$ cat config.mk
export PLATFORM = asap7
export DESIGN_NAME = obi_stall_buffer
export DESIGN_NICKNAME = d
export VERILOG_FILES = /design/src/rtl/obi_stall_pkg.sv /design/src/rtl/obi_stall_lfsr.sv /design/src/rtl/obi_stall_buffer.sv
export SDC_FILE = /design/constraint.sdc
export NUM_CORES = 1
export LEC_CHECK = 0
export ABC_AREA = 0
export BUFFER_PORTS_ARGS = -buffer_cell BUFx3_ASAP7_75t_R
export CAP_MARGIN = 0
export CORE_ASPECT_RATIO = 1.4
export CORE_MARGIN = 2
export CORE_UTILIZATION = 50
export CORNER = WC
export CTS_BUF_LIST = BUFx8_ASAP7_75t_R
export DETAILED_ROUTE_END_ITERATION = 10
export PLACE_DENSITY_LB_ADDON = 0.3
export SYNTH_ARGS = -nofsm -noshare
export SYNTH_HDL_FRONTEND = slang
export SYNTH_SLANG_ARGS = --single-unit
$ cat constraint.sdc
# times in ps, capacitances in fF
create_clock -name clk_i -period 760 [get_ports clk_i]
set_clock_uncertainty 10 [all_clocks]
set_input_delay 152 -clock clk_i [delete_from_list [all_inputs] [get_ports clk_i]]
set_output_delay 152 -clock clk_i [all_outputs]
set_load 2 [all_outputs]
$ cat src/rtl/obi_stall_pkg.sv
// obi_stall_pkg: shared types and constants for the OBI stall buffer
package obi_stall_pkg;
  localparam logic [15:0] LFSR_TAPS = 16'hB400;
  // widest response delay a FIFO entry can hold; RSP_STALL_BITS must not exceed it
  localparam int DELAY_W = 8;
  typedef struct packed {
    logic [31:0] addr;
    logic        we;
    logic [3:0]  be;
    logic [31:0] wdata;
  } obi_req_t;
  typedef struct packed {
    logic [31:0]        rdata;
    logic [DELAY_W-1:0] delay;
  } rsp_entry_t;
  typedef enum logic {IDLE, STALL} fsm_state_t;
endpackage

$ cat src/rtl/obi_stall_lfsr.sv
// obi_stall_lfsr: 16-bit Fibonacci LFSR exposing the grant and response stall fields
module obi_stall_lfsr
  import obi_stall_pkg::*;
#(
  parameter logic [15:0] SEED = 16'hACE1,
  parameter int GNT_BITS = 3,
  parameter int RSP_BITS = 3
) (
  input  logic                clk,
  input  logic                rst,
  output logic [GNT_BITS-1:0] gnt_bits,
  output logic [RSP_BITS-1:0] rsp_bits
);
  logic [15:0] state;
  always_ff @(posedge clk) state <= rst ? SEED : {state[14:0], ^(state & LFSR_TAPS)};
  assign gnt_bits = state[GNT_BITS-1:0];
  assign rsp_bits = state[15 -: RSP_BITS];
endmodule

$ cat src/rtl/obi_stall_buffer.sv
// obi_stall_buffer: OBI pass-through that injects random grant stalls and response latency
module obi_stall_buffer
  import obi_stall_pkg::*;
#(
  parameter int DEPTH = 4,
  parameter int GNT_STALL_BITS = 3,
  parameter int RSP_STALL_BITS = 3,
  parameter logic [15:0] SEED = 16'hACE1
) (
  input  logic        clk_i,
  input  logic        rst_i,
  input  logic        stall_en_i,
  input  logic        req_i,
  output logic        gnt_o,
  input  logic [31:0] addr_i,
  input  logic        we_i,
  input  logic [3:0]  be_i,
  input  logic [31:0] wdata_i,
  output logic        rvalid_o,
  output logic [31:0] rdata_o,
  output logic        req_o,
  input  logic        gnt_i,
  output logic [31:0] addr_o,
  output logic        we_o,
  output logic [3:0]  be_o,
  output logic [31:0] wdata_o,
  input  logic        rvalid_i,
  input  logic [31:0] rdata_i,
  output logic        protocol_err_o,
  output logic        overflow_err_o
);
  localparam int AW = $clog2(DEPTH);
  logic [GNT_STALL_BITS-1:0] gnt_bits, gnt_stall, gcnt, gcnt_n;
  logic [RSP_STALL_BITS-1:0] rsp_bits, rsp_stall;
  fsm_state_t state, state_n;
  logic [AW:0] outstanding, count;
  logic [AW-1:0] wptr, rptr;
  rsp_entry_t mem [DEPTH];
  logic [DELAY_W-1:0] rcnt;
  obi_req_t cur, prev;
  logic prev_pend, room, empty, full, bypass, pop, push;

  obi_stall_lfsr #(.SEED(SEED), .GNT_BITS(GNT_STALL_BITS), .RSP_BITS(RSP_STALL_BITS)) u_lfsr (
    .clk(clk_i), .rst(rst_i), .gnt_bits(gnt_bits), .rsp_bits(rsp_bits)
  );

  assign gnt_stall = stall_en_i ? gnt_bits : '0;
  assign rsp_stall = stall_en_i ? rsp_bits : '0;
  assign {addr_o, we_o, be_o, wdata_o} = {addr_i, we_i, be_i, wdata_i};
  assign cur = {addr_i, we_i, be_i, wdata_i};
  assign room = outstanding < (AW+1)'(DEPTH);

  always_comb begin
    state_n = state;
    gcnt_n = gcnt;
    req_o = 1'b0;
    if (state == IDLE) begin
      if (req_i && gnt_stall == '0) req_o = room;
      else if (req_i) begin
        state_n = STALL;
        gcnt_n = gnt_stall - GNT_STALL_BITS'(1);
      end
    end else if (!req_i) state_n = IDLE;
    else if (gcnt != '0) gcnt_n = gcnt - GNT_STALL_BITS'(1);
    else begin
      req_o = room;
      state_n = (gnt_i && room) ? IDLE : STALL;
    end
  end

  assign gnt_o = req_o & gnt_i;

  // a response may bypass only an empty FIFO, so it can never overtake queued entries
  assign empty = count == '0;
  assign full = count == (AW+1)'(DEPTH);
  assign pop = !empty && rcnt == '0;
  assign bypass = empty && rvalid_i && rsp_stall == '0;
  assign push = rvalid_i && !bypass && (!full || pop);
  assign rvalid_o = bypass || pop;
  assign rdata_o = bypass ? rdata_i : pop ? mem[rptr].rdata : '0;

  always_ff @(posedge clk_i)
    if (push) mem[wptr] <= '{rdata: rdata_i, delay: DELAY_W'(rsp_stall)};

  always_ff @(posedge clk_i) begin
    if (rst_i) begin
      state <= IDLE;
      gcnt <= '0;
      outstanding <= '0;
      count <= '0;
      wptr <= '0;
      rptr <= '0;
      rcnt <= '0;
      prev_pend <= 1'b0;
      prev <= '0;
      protocol_err_o <= 1'b0;
      overflow_err_o <= 1'b0;
    end else begin
      state <= state_n;
      gcnt <= gcnt_n;
      outstanding <= outstanding + (AW+1)'(gnt_o) - (AW+1)'(rvalid_o && outstanding != '0);
      count <= count + (AW+1)'(push) - (AW+1)'(pop);
      wptr <= wptr + AW'(push);
      rptr <= rptr + AW'(pop);
      if (push && empty) rcnt <= DELAY_W'(rsp_stall);
      else if (pop && count > (AW+1)'(1)) rcnt <= mem[rptr + AW'(1)].delay;
      else if (pop && push) rcnt <= DELAY_W'(rsp_stall);
      else if (rcnt != '0) rcnt <= rcnt - DELAY_W'(1);
      prev_pend <= req_i && !gnt_o;
      prev <= cur;
      protocol_err_o <= protocol_err_o | (prev_pend && (!req_i || cur != prev))
                        | (rvalid_o && outstanding == '0);
      overflow_err_o <= overflow_err_o | (rvalid_i && full && !pop);
    end
  end
endmodule

==> impl_metrics.json, run 1 <==
{
  "status": "finished, final reports clean",
  "internal_power_mw": 0.874,
  "cts_buffers": 29,
  "initial_core_util": 0.510,
  "clkLatencyLatePin_ps": 120,
  "synth_adder_area_share": 0.00119,
  "p_clk_frac": 0.193,
  "setup_viol": 0,
  "core_um2": 336,
  "p_sw_mw": 0.366,
  "power_density_nw_per_um2": 6540,
  "p_total_mw": 1.24,
  "die_h_um": 25.9,
  "cp-end-kind": "primary output",
  "yosys_warnings": 1,
  "tns_ps": 0,
  "fmax_mhz": 1400,
  "grt_pass1_wl_um": 5240,
  "synth_compound_area_frac": 0.205,
  "io_pins": 213,
  "rsz0062_at_grt": "false",
  "path_max_fanout": 14,
  "grt_pass1_vias": 10300,
  "yosysTopAreaCellShare": 0.425,
  "clockBufferDepth": 3,
  "root_buffer": "BUFx8",
  "slew_viol_final": 0,
  "antenna_cells": 0,
  "p_sw_frac": 0.294,
  "worst_pin_slew_ps": 253,
  "final_nets": 1519,
  "post-route-min-period_ps": 715,
  "synthTopCellsByArea": "DFFHQNx1, AO21x1, NOR2x1, BUFx2, NAND2x1",
  "seq_power_share": 0.452,
  "hold_buffers": 0,
  "drt_iter0_drc": 221,
  "dp_cells": 1539,
  "vdd_drop_max_uv": 3260,
  "drv_cap": 0,
  "first_pass_iters": 4,
  "detail-route-antenna-nets": 0,
  "grt_use_total": 0.0766,
  "num_rows": 80,
  "final_core_util": 0.565,
  "grt_max_degree": 70,
  "whs_ps": 54.0,
  "fin_cells": 1589,
  "synth_simple_gate_area_share": 0.212,
  "synth_top_cell_by_area": "DFFHQNx1",
  "multi_input_area_um2": 80.2,
  "dieWidth_um": 19.6,
  "postSynthCellCount": 1329,
  "dieArea_um2": 509,
  "hold_violations": 0,
  "synth-seq-cells": 250,
  "drive_gt1_frac": 0.380,
  "wl_m2_um": 1260,
  "crit_required_ps": 598,
  "placed_cell_area_um2": 182,
  "place_hpwl_um": 2350,
  "layout_commonest_cell": "DFFHQNx1",
  "port_buffers": 212,
  "viasPerCell": 6.87,
  "layout_common_cells": "DFFHQNx1, BUFx3, AO21x1",
  "fill_cells": 1710,
  "ys_seq_area_frac": 0.425,
  "cts_tree": "done",
  "overflow": 0,
  "slew_headroom": 0.210,
  "crit_path_start_kind": "flop",
  "design_area_um2": 190,
  "clkTransAtPathRegs_ps": 22,
  "remaining_drc_errors": 0,
  "wl_per_cell_um": 2.09,
  "worstSetupPathType": "flop to primary output",
  "clock-sinks": 250,
  "wl_m3_um": 1510,
  "combPwrFrac": 0.355,
  "syn_nets": 1437,
  "vias": 10900,
  "drt-total-wl_um": 3320,
  "preCtsSetupSlack_ps": 101,
  "synth_area_um2": 171,
  "p_leak_nw": 2270,
  "hold_path_class": "input port to flop",
  "layout_setup_ws_ps": 45.4,
  "cp.arrival_ps": 553,
  "ys_types": 35,
  "syn_area_per_cell_um2": 0.129,
  "synth_comb_area_leader": "simple AND/OR/NAND/NOR gates",
  "finalCritPeriodShare": 0.940,
  "seq_area_um2": 72.9,
  "h-tree-depth": 1,
  "synthXorXnorAreaFrac": 0.0496,
  "m4WireLength_um": 448,
  "place_congestion": 0.548,
  "area_delta_synth_final_pct": 10.7
}
[path summary, 6_finish.rpt]
path	from	endpoint	slack [ps]	cells after the start
max	count[1]	rdata_o[14]	45	5
max reg2reg	count[1]	count[2]	162	9
min reg2reg	u_lfsr.state[9]	u_lfsr.state[10]	54	1
min	req_i	prev_pend	54	2
[synthesized netlist by cell type]
library cell and instances:
AND2x2 83, AND3x1 11, AND4x1 16, AND4x2 3
AND5x1 5, AO21x1 181, AO222x2 1, AO31x2 1
AO32x1 33, AOI211x1 1, AOI21x1 8, AOI22x1 5
BUFx2 156, BUFx3 12, BUFx4f 2, BUFx5 3
BUFx6f 9, DFFHQNx1 250, FAx1 1, INVx1 93
NAND2x1 106, NAND3x1 2, NOR2x1 157, NOR3x1 2
NOR3x2 2, OA211x2 51, OA21x2 59, OA22x2 6
OAI21x1 3, OR2x2 3, OR3x1 7, OR4x1 3
OR4x2 1, XNOR2x2 9, XOR2x2 44
[critical path, cell delays in order, from the launching register on]
cell and delay (ps):
DFFHQNx1 127, NAND3x1 62, AND3x2 87, BUFx2 72, AO32x1 49, BUFx3 32
[layout make-up]
| class | count | share of cell area |
|---|---|---|
| Multi-Input combinational cell | 804 | 0.422 |
| Sequential cell | 250 | 0.384 |
| Timing Repair Buffer | 233 | 0.109 |
| Clock buffer | 39 | 0.0359 |
| Tap cell | 160 | 0.0246 |
| Inverter | 93 | 0.0217 |
| Clock inverter | 10 | 0.00253 |
[cell families after synthesis]
group | count (synthesis)
and+or+nand+nor | 401
DFF | 250
AOI/OAI and AO/OA | 349
xor gates and xnor gates | 53
adders and majority gates | 1
buffers and inverters | 275
[timing repair]
item,in CTS,in global routing
setup buffers,0,1
gates resized for setup,0,1
endpoints found under the setup margin,0,17
[state kept, by name (all words and copies together) (netlist names)]
name,count
rptr,2
prev,69
outstanding,3
state,1
protocol_err_o,1
wptr,2
count,3
rcnt,8
mem,140
prev_pend,1
gcnt,3
overflow_err_o,1
u_lfsr.state,16
[layer usage]
layer  global-route usage  share of wire  vias to the layer above
M1                      -              -                     4455
M2                  0.162           0.38                     5829
M3                  0.150           0.46                      552
M4                 0.0459           0.13                       79
M5                 0.0176          0.029                        2
M6                      0              0                        0
M7                      0              0                        -
[power groups by stage]
stage,logic [mW],clock network [mW],registers (mW)
5_1_grt,0.468,0.253,0.568
3_3_place_gp,0.436,0,0.571
6_report,0.441,0.239,0.561
3_5_place_dp,0.440,0,0.572
4_1_cts,0.443,0.243,0.562
2_1_floorplan,0.395,0,0.563
No activity file was read; power rests on OpenSTA's default activity.
==> inputs of run 2 (changes only) <==
--- a/config.mk
+++ b/config.mk
@@ -8,7 +8,7 @@
 export ABC_AREA = 0
 export BUFFER_PORTS_ARGS = -buffer_cell BUFx3_ASAP7_75t_R
 export CAP_MARGIN = 0
-export CORE_ASPECT_RATIO = 1.4
+export CORE_ASPECT_RATIO = 1.2
 export CORE_MARGIN = 2
 export CORE_UTILIZATION = 50
 export CORNER = WC
==> impl_metrics.json, run 2 (synthesis gave the netlist of run 1 again) <==
{
  "status": "finished, final reports clean",
  "wl_per_cell_um": 2.11,
  "io_pins": 213,
  "cp-end-kind": "primary output",
  "p_sw_mw": 0.367,
  "fin_cells": 1576,
  "cts_buffers": 30,
  "final_nets": 1516,
  "dp_cells": 1524,
  "grt_pass1_vias": 10300,
  "internal_power_mw": 0.871,
  "hold_path_depth": 2,
  "hold_violations": 0,
  "p_sw_frac": 0.296,
  "layout_commonest_cell": "DFFHQNx1",
  "top_regs": "mem x140, prev x69, u_lfsr.state x16",
  "overflow": 0,
  "clock-sinks": 250,
  "largest_register_ffs": 140,
  "root_buffer": "BUFx8",
  "drv_cap": 0,
  "slew_viol_final": 0,
  "fill_cells": 1720,
  "place_congestion": 0.556,
  "wl_m3_um": 1480,
  "hold_path_class": "input port to flop",
  "m4WireLength_um": 444,
  "drt-total-wl_um": 3330,
  "layout_common_cells": "DFFHQNx1, BUFx3, AO21x1",
  "detail-route-antenna-nets": 0,
  "clockBufferDepth": 3,
  "clkTransAtPathRegs_ps": 22,
  "worst_pin_slew_ps": 218,
  "tns_ps": 0,
  "drt_iter0_drc": 230,
  "top_register": "mem",
  "worstSetupPathType": "flop to primary output",
  "drive_gt1_frac": 0.376,
  "finalCritPeriodShare": 0.964,
  "seq_power_share": 0.453,
  "grt_pass1_wl_um": 5200,
  "die_h_um": 24.3,
  "dieArea_um2": 508,
  "wl_m2_um": 1300,
  "dieWidth_um": 20.9,
  "path_max_fanout": 41,
  "vias": 10900,
  "slew_headroom": 0.319,
  "hold_buffers": 0,
  "layout_setup_ws_ps": 27.1,
  "combPwrFrac": 0.355,
  "design_area_um2": 189,
  "vdd_drop_max_uv": 1770,
  "placed_cell_area_um2": 182,
  "num_rows": 74,
  "post-route-min-period_ps": 733,
  "p_leak_nw": 2260,
  "remaining_drc_errors": 0,
  "h-tree-depth": 1,
  "grt_max_degree": 51,
  "fmax_mhz": 1360,
  "rr_worst_depth": 9,
  "antenna_cells": 0,
  "crit_path_start_kind": "flop",
  "preCtsSetupSlack_ps": 101,
  "setup_viol": 0,
  "rsz0062_at_grt": "false",
  "initial_core_util": 0.509,
  "crit_required_ps": 598,
  "core_um2": 337,
  "cpMaxStageDelayCell": "DFFHQNx3",
  "viasPerCell": 6.91,
  "post-cts-setup-buffers": 0,
  "first_pass_iters": 4,
  "grt_use_total": 0.0773,
  "cp.arrival_ps": 571,
  "power_density_nw_per_um2": 6550,
  "cts_tree": "done",
  "crit_chain": "BUFx5 > NAND2x1 > OA211x2 > AO21x1 > AO32x1 > BUFx3",
  "place_hpwl_um": 2370,
  "p_clk_frac": 0.192,
  "area_delta_synth_final_pct": 10.4,
  "clkLatencyLatePin_ps": 121,
  "port_buffers": 212,
  "slowest_delay_ps": 138
}
-- run 2: worst paths after layout --
kind	start	endpoint	slack (ps)
worst min-delay path	req_i	prev_pend	51
worst max register to register	rcnt[0]	count[2]	163
worst max-delay path	rptr[1]	rdata_o[20]	27
worst min register to register	u_lfsr.state[5]	u_lfsr.state[6]	55
-- run 2: final cells by class --
type | instances | area, um^2 | area share
multi-input cells | 804 | 80.2 | 0.424
clock buffers | 38 | 6.65 | 0.0351
inverters | 93 | 4.11 | 0.0217
well taps | 148 | 4.32 | 0.0228
clock inverters | 14 | 0.671 | 0.00354
repair buffers | 229 | 20.4 | 0.108
flip-flops and latches | 250 | 72.9 | 0.385
-- run 2: worst max-delay path, delay by kind of cell, from the launching register on --
kind | cells | cell delay, ps
simple gates | 1 | 24
compound gates | 3 | 140
buf+inv | 2 | 129
flops | 1 | 138
-- run 2: power by group through the flow --
stage	logic, mW	registers, mW	clock network (mW)
3_5_place_dp	0.440	0.572	0
5_1_grt	0.466	0.568	0.252
3_3_place_gp	0.435	0.571	0
6_report	0.440	0.562	0.238
2_1_floorplan	0.395	0.563	0
4_1_cts	0.442	0.562	0.242
-- run 2: repair_timing --
| item | 4_1_cts | 5_1_grt |
|---|---|---|
| hold endpoints to repair | 0 | 0 |
| resized for setup | 0 | 1 |
| setup endpoints to repair | 0 | 23 |
-- run 2: layer usage --
layer  up-vias  global-route usage  part of all wire
M1        4451                   -                 -
M2        5846               0.165              0.39
M3         496               0.149              0.45
M4          96              0.0474              0.13
M5           0              0.0181             0.030
M6           0                   0                 0
M7           -                   0                 0
-- run 2: metrics by stage --
step                power [mW]   util  hold WS, ps
finish                    1.24  0.562         51.1
global route              1.29  0.562         44.2
CTS                       1.25  0.562         46.1
detailed placement        1.01  0.540         58.6
global placement          1.01  0.540         58.5
floorplan                0.958      -         57.4
==> inputs of run 3 (changes only) <==
--- a/config.mk
+++ b/config.mk
@@ -6,14 +6,15 @@
 export NUM_CORES = 1
 export LEC_CHECK = 0
 export ABC_AREA = 0
-export BUFFER_PORTS_ARGS = -buffer_cell BUFx3_ASAP7_75t_R
 export CAP_MARGIN = 0
 export CORE_ASPECT_RATIO = 1.2
 export CORE_MARGIN = 2
-export CORE_UTILIZATION = 50
+export CORE_UTILIZATION = 65
 export CORNER = WC
 export CTS_BUF_LIST = BUFx8_ASAP7_75t_R
+export CTS_CLUSTER_SIZE = 24
 export DETAILED_ROUTE_END_ITERATION = 10
+export DONT_BUFFER_PORTS = 1
 export PLACE_DENSITY_LB_ADDON = 0.3
 export SYNTH_ARGS = -nofsm -noshare
 export SYNTH_HDL_FRONTEND = slang
==> impl_metrics.json, run 3 (synthesis gave the netlist of run 1 again) <==
{
  "fill_cells": 1302,
  "io_pins": 213,
  "rr_worst_depth": 7,
  "drt-total-wl_um": 2950,
  "h-tree-depth": 1,
  "slowest_delay_ps": 126,
  "crit_required_ps": 598,
  "dieWidth_um": 18.8,
  "drive_gt1_frac": 0.265,
  "clkTransAtPathRegs_ps": 22,
  "power_density_nw_per_um2": 6910,
  "die_h_um": 21.8,
  "worst_pin_slew_ps": 218,
  "post-cts-setup-buffers": 0,
  "largest_register_ffs": 140,
  "dp_cells": 1296,
  "core_um2": 259,
  "port_buffers": 0,
  "top_regs": "mem x140, prev x69, u_lfsr.state x16",
  "root_buffer": "BUFx8",
  "r2r_slack_ps": 139,
  "setup_viol": 0,
  "area_delta_synth_final_pct": -1.27,
  "detail-route-antenna-nets": 0,
  "crit_chain": "NAND3x1 > AND3x1 > BUFx2 > AO32x1",
  "fmax_mhz": 1380,
  "worstSetupPathType": "flop to primary output",
  "p_total_mw": 1.17,
  "wl_m3_um": 1410,
  "hold_path_depth": 1,
  "wl_per_cell_um": 2.20,
  "antenna_cells": 0,
  "initial_core_util": 0.663,
  "num_rows": 65,
  "whs_ps": 12.7,
  "tns_ps": 0,
  "layout_common_cells": "DFFHQNx1, AO21x1, NOR2x1",
  "p_leak_nw": 1900,
  "clkLatencyLatePin_ps": 119,
  "m4WireLength_um": 415,
  "grt_pass1_vias": 9342,
  "place_hpwl_um": 2070,
  "post-route-min-period_ps": 723,
  "vias": 10100,
  "finalCritPeriodShare": 0.952,
  "status": "finished, final reports clean",
  "cts_buffers": 29,
  "slew_viol_final": 0,
  "hold_violations": 0,
  "fin_cells": 1341,
  "remaining_drc_errors": 0,
  "wl_m2_um": 1020,
  "cts_tree": "done",
  "cp.arrival_ps": 561,
  "layout_commonest_cell": "DFFHQNx1",
  "hold_buffers": 0,
  "vdd_drop_max_uv": 2260,
  "seq_area_um2": 72.9,
  "clock-sinks": 250,
  "dieArea_um2": 410,
  "cpMaxStageDelayCell": "DFFHQNx1",
  "top_register": "mem",
  "grt_pass1_wl_um": 4680,
  "first_pass_iters": 4,
  "layout_setup_ws_ps": 36.6,
  "drv_cap": 0,
  "hold_path_class": "input port to flop",
  "drt_iter0_drc": 254,
  "rsz0062_at_grt": "false",
  "viasPerCell": 7.50,
  "multi_input_area_um2": 80.1,
  "path_max_fanout": 19,
  "cp-end-kind": "primary output",
  "overflow": 0,
  "grt_max_degree": 54,
  "slew_headroom": 0.319,
  "final_core_util": 0.654,
  "final_nets": 1305,
  "design_area_um2": 169,
  "postCtsResizedCells": 0,
  "grt_use_total": 0.0844,
  "crit_path_start_kind": "flop",
  "clockBufferDepth": 3,
  "preCtsSetupSlack_ps": 136,
  "place_congestion": 0.548,
  "placed_cell_area_um2": 163
}
-- run 3: changes by cell type in the layout (fill, tap and decap cells not counted), moves of 2 or more --
cell,previous run,this run
BUFx3,214,5
BUFx8,38,32
INVx1,103,101
INVx2,1,3
-- run 3: metal layers --
layer	GRT usage	share of wire	vias to the layer above
M1	-	-	4023
M2	0.173	0.35	5317
M3	0.173	0.48	543
M4	0.0459	0.14	180
M5	0.0193	0.035	0
M6	0	0	0
M7	0	0	-
-- run 3: area by class of cell --
cell class,count,share of cell area
Tap cell,130,0.0224
Multi-Input combinational cell,804,0.474
Inverter,93,0.0243
Clock inverter,13,0.00370
Sequential cell,250,0.431
Timing Repair Buffer,19,0.0121
Clock buffer,32,0.0331
-- run 3: path summary, 6_finish.rpt --
| check | startpoint | end |
|---|---|---|
| worst max-delay path | count[1] | rdata_o[30] |
| worst min-delay path | rst_i | u_lfsr.state[12] |
| worst max register to register | rcnt[0] | mem[2][9] |
| worst min register to register | u_lfsr.state[6] | u_lfsr.state[7] |
-- run 3: power breakdown --
group | internal, mW | total (mW) | leakage [nW] | switching [mW]
Combinational | 0.222 | 0.392 | 1040 | 0.169
Sequential | 0.485 | 0.563 | 755 | 0.0778
Clock | 0.114 | 0.214 | 112 | 0.100
-- run 3: worst max-delay path: cells and delay by family, from the launching register on --
| family | cells | cell delay (ps) |
|---|---|---|
| compound gates | 1 | 68 |
| flops | 1 | 126 |
| buf+inv | 1 | 86 |
| simple gates | 2 | 158 |
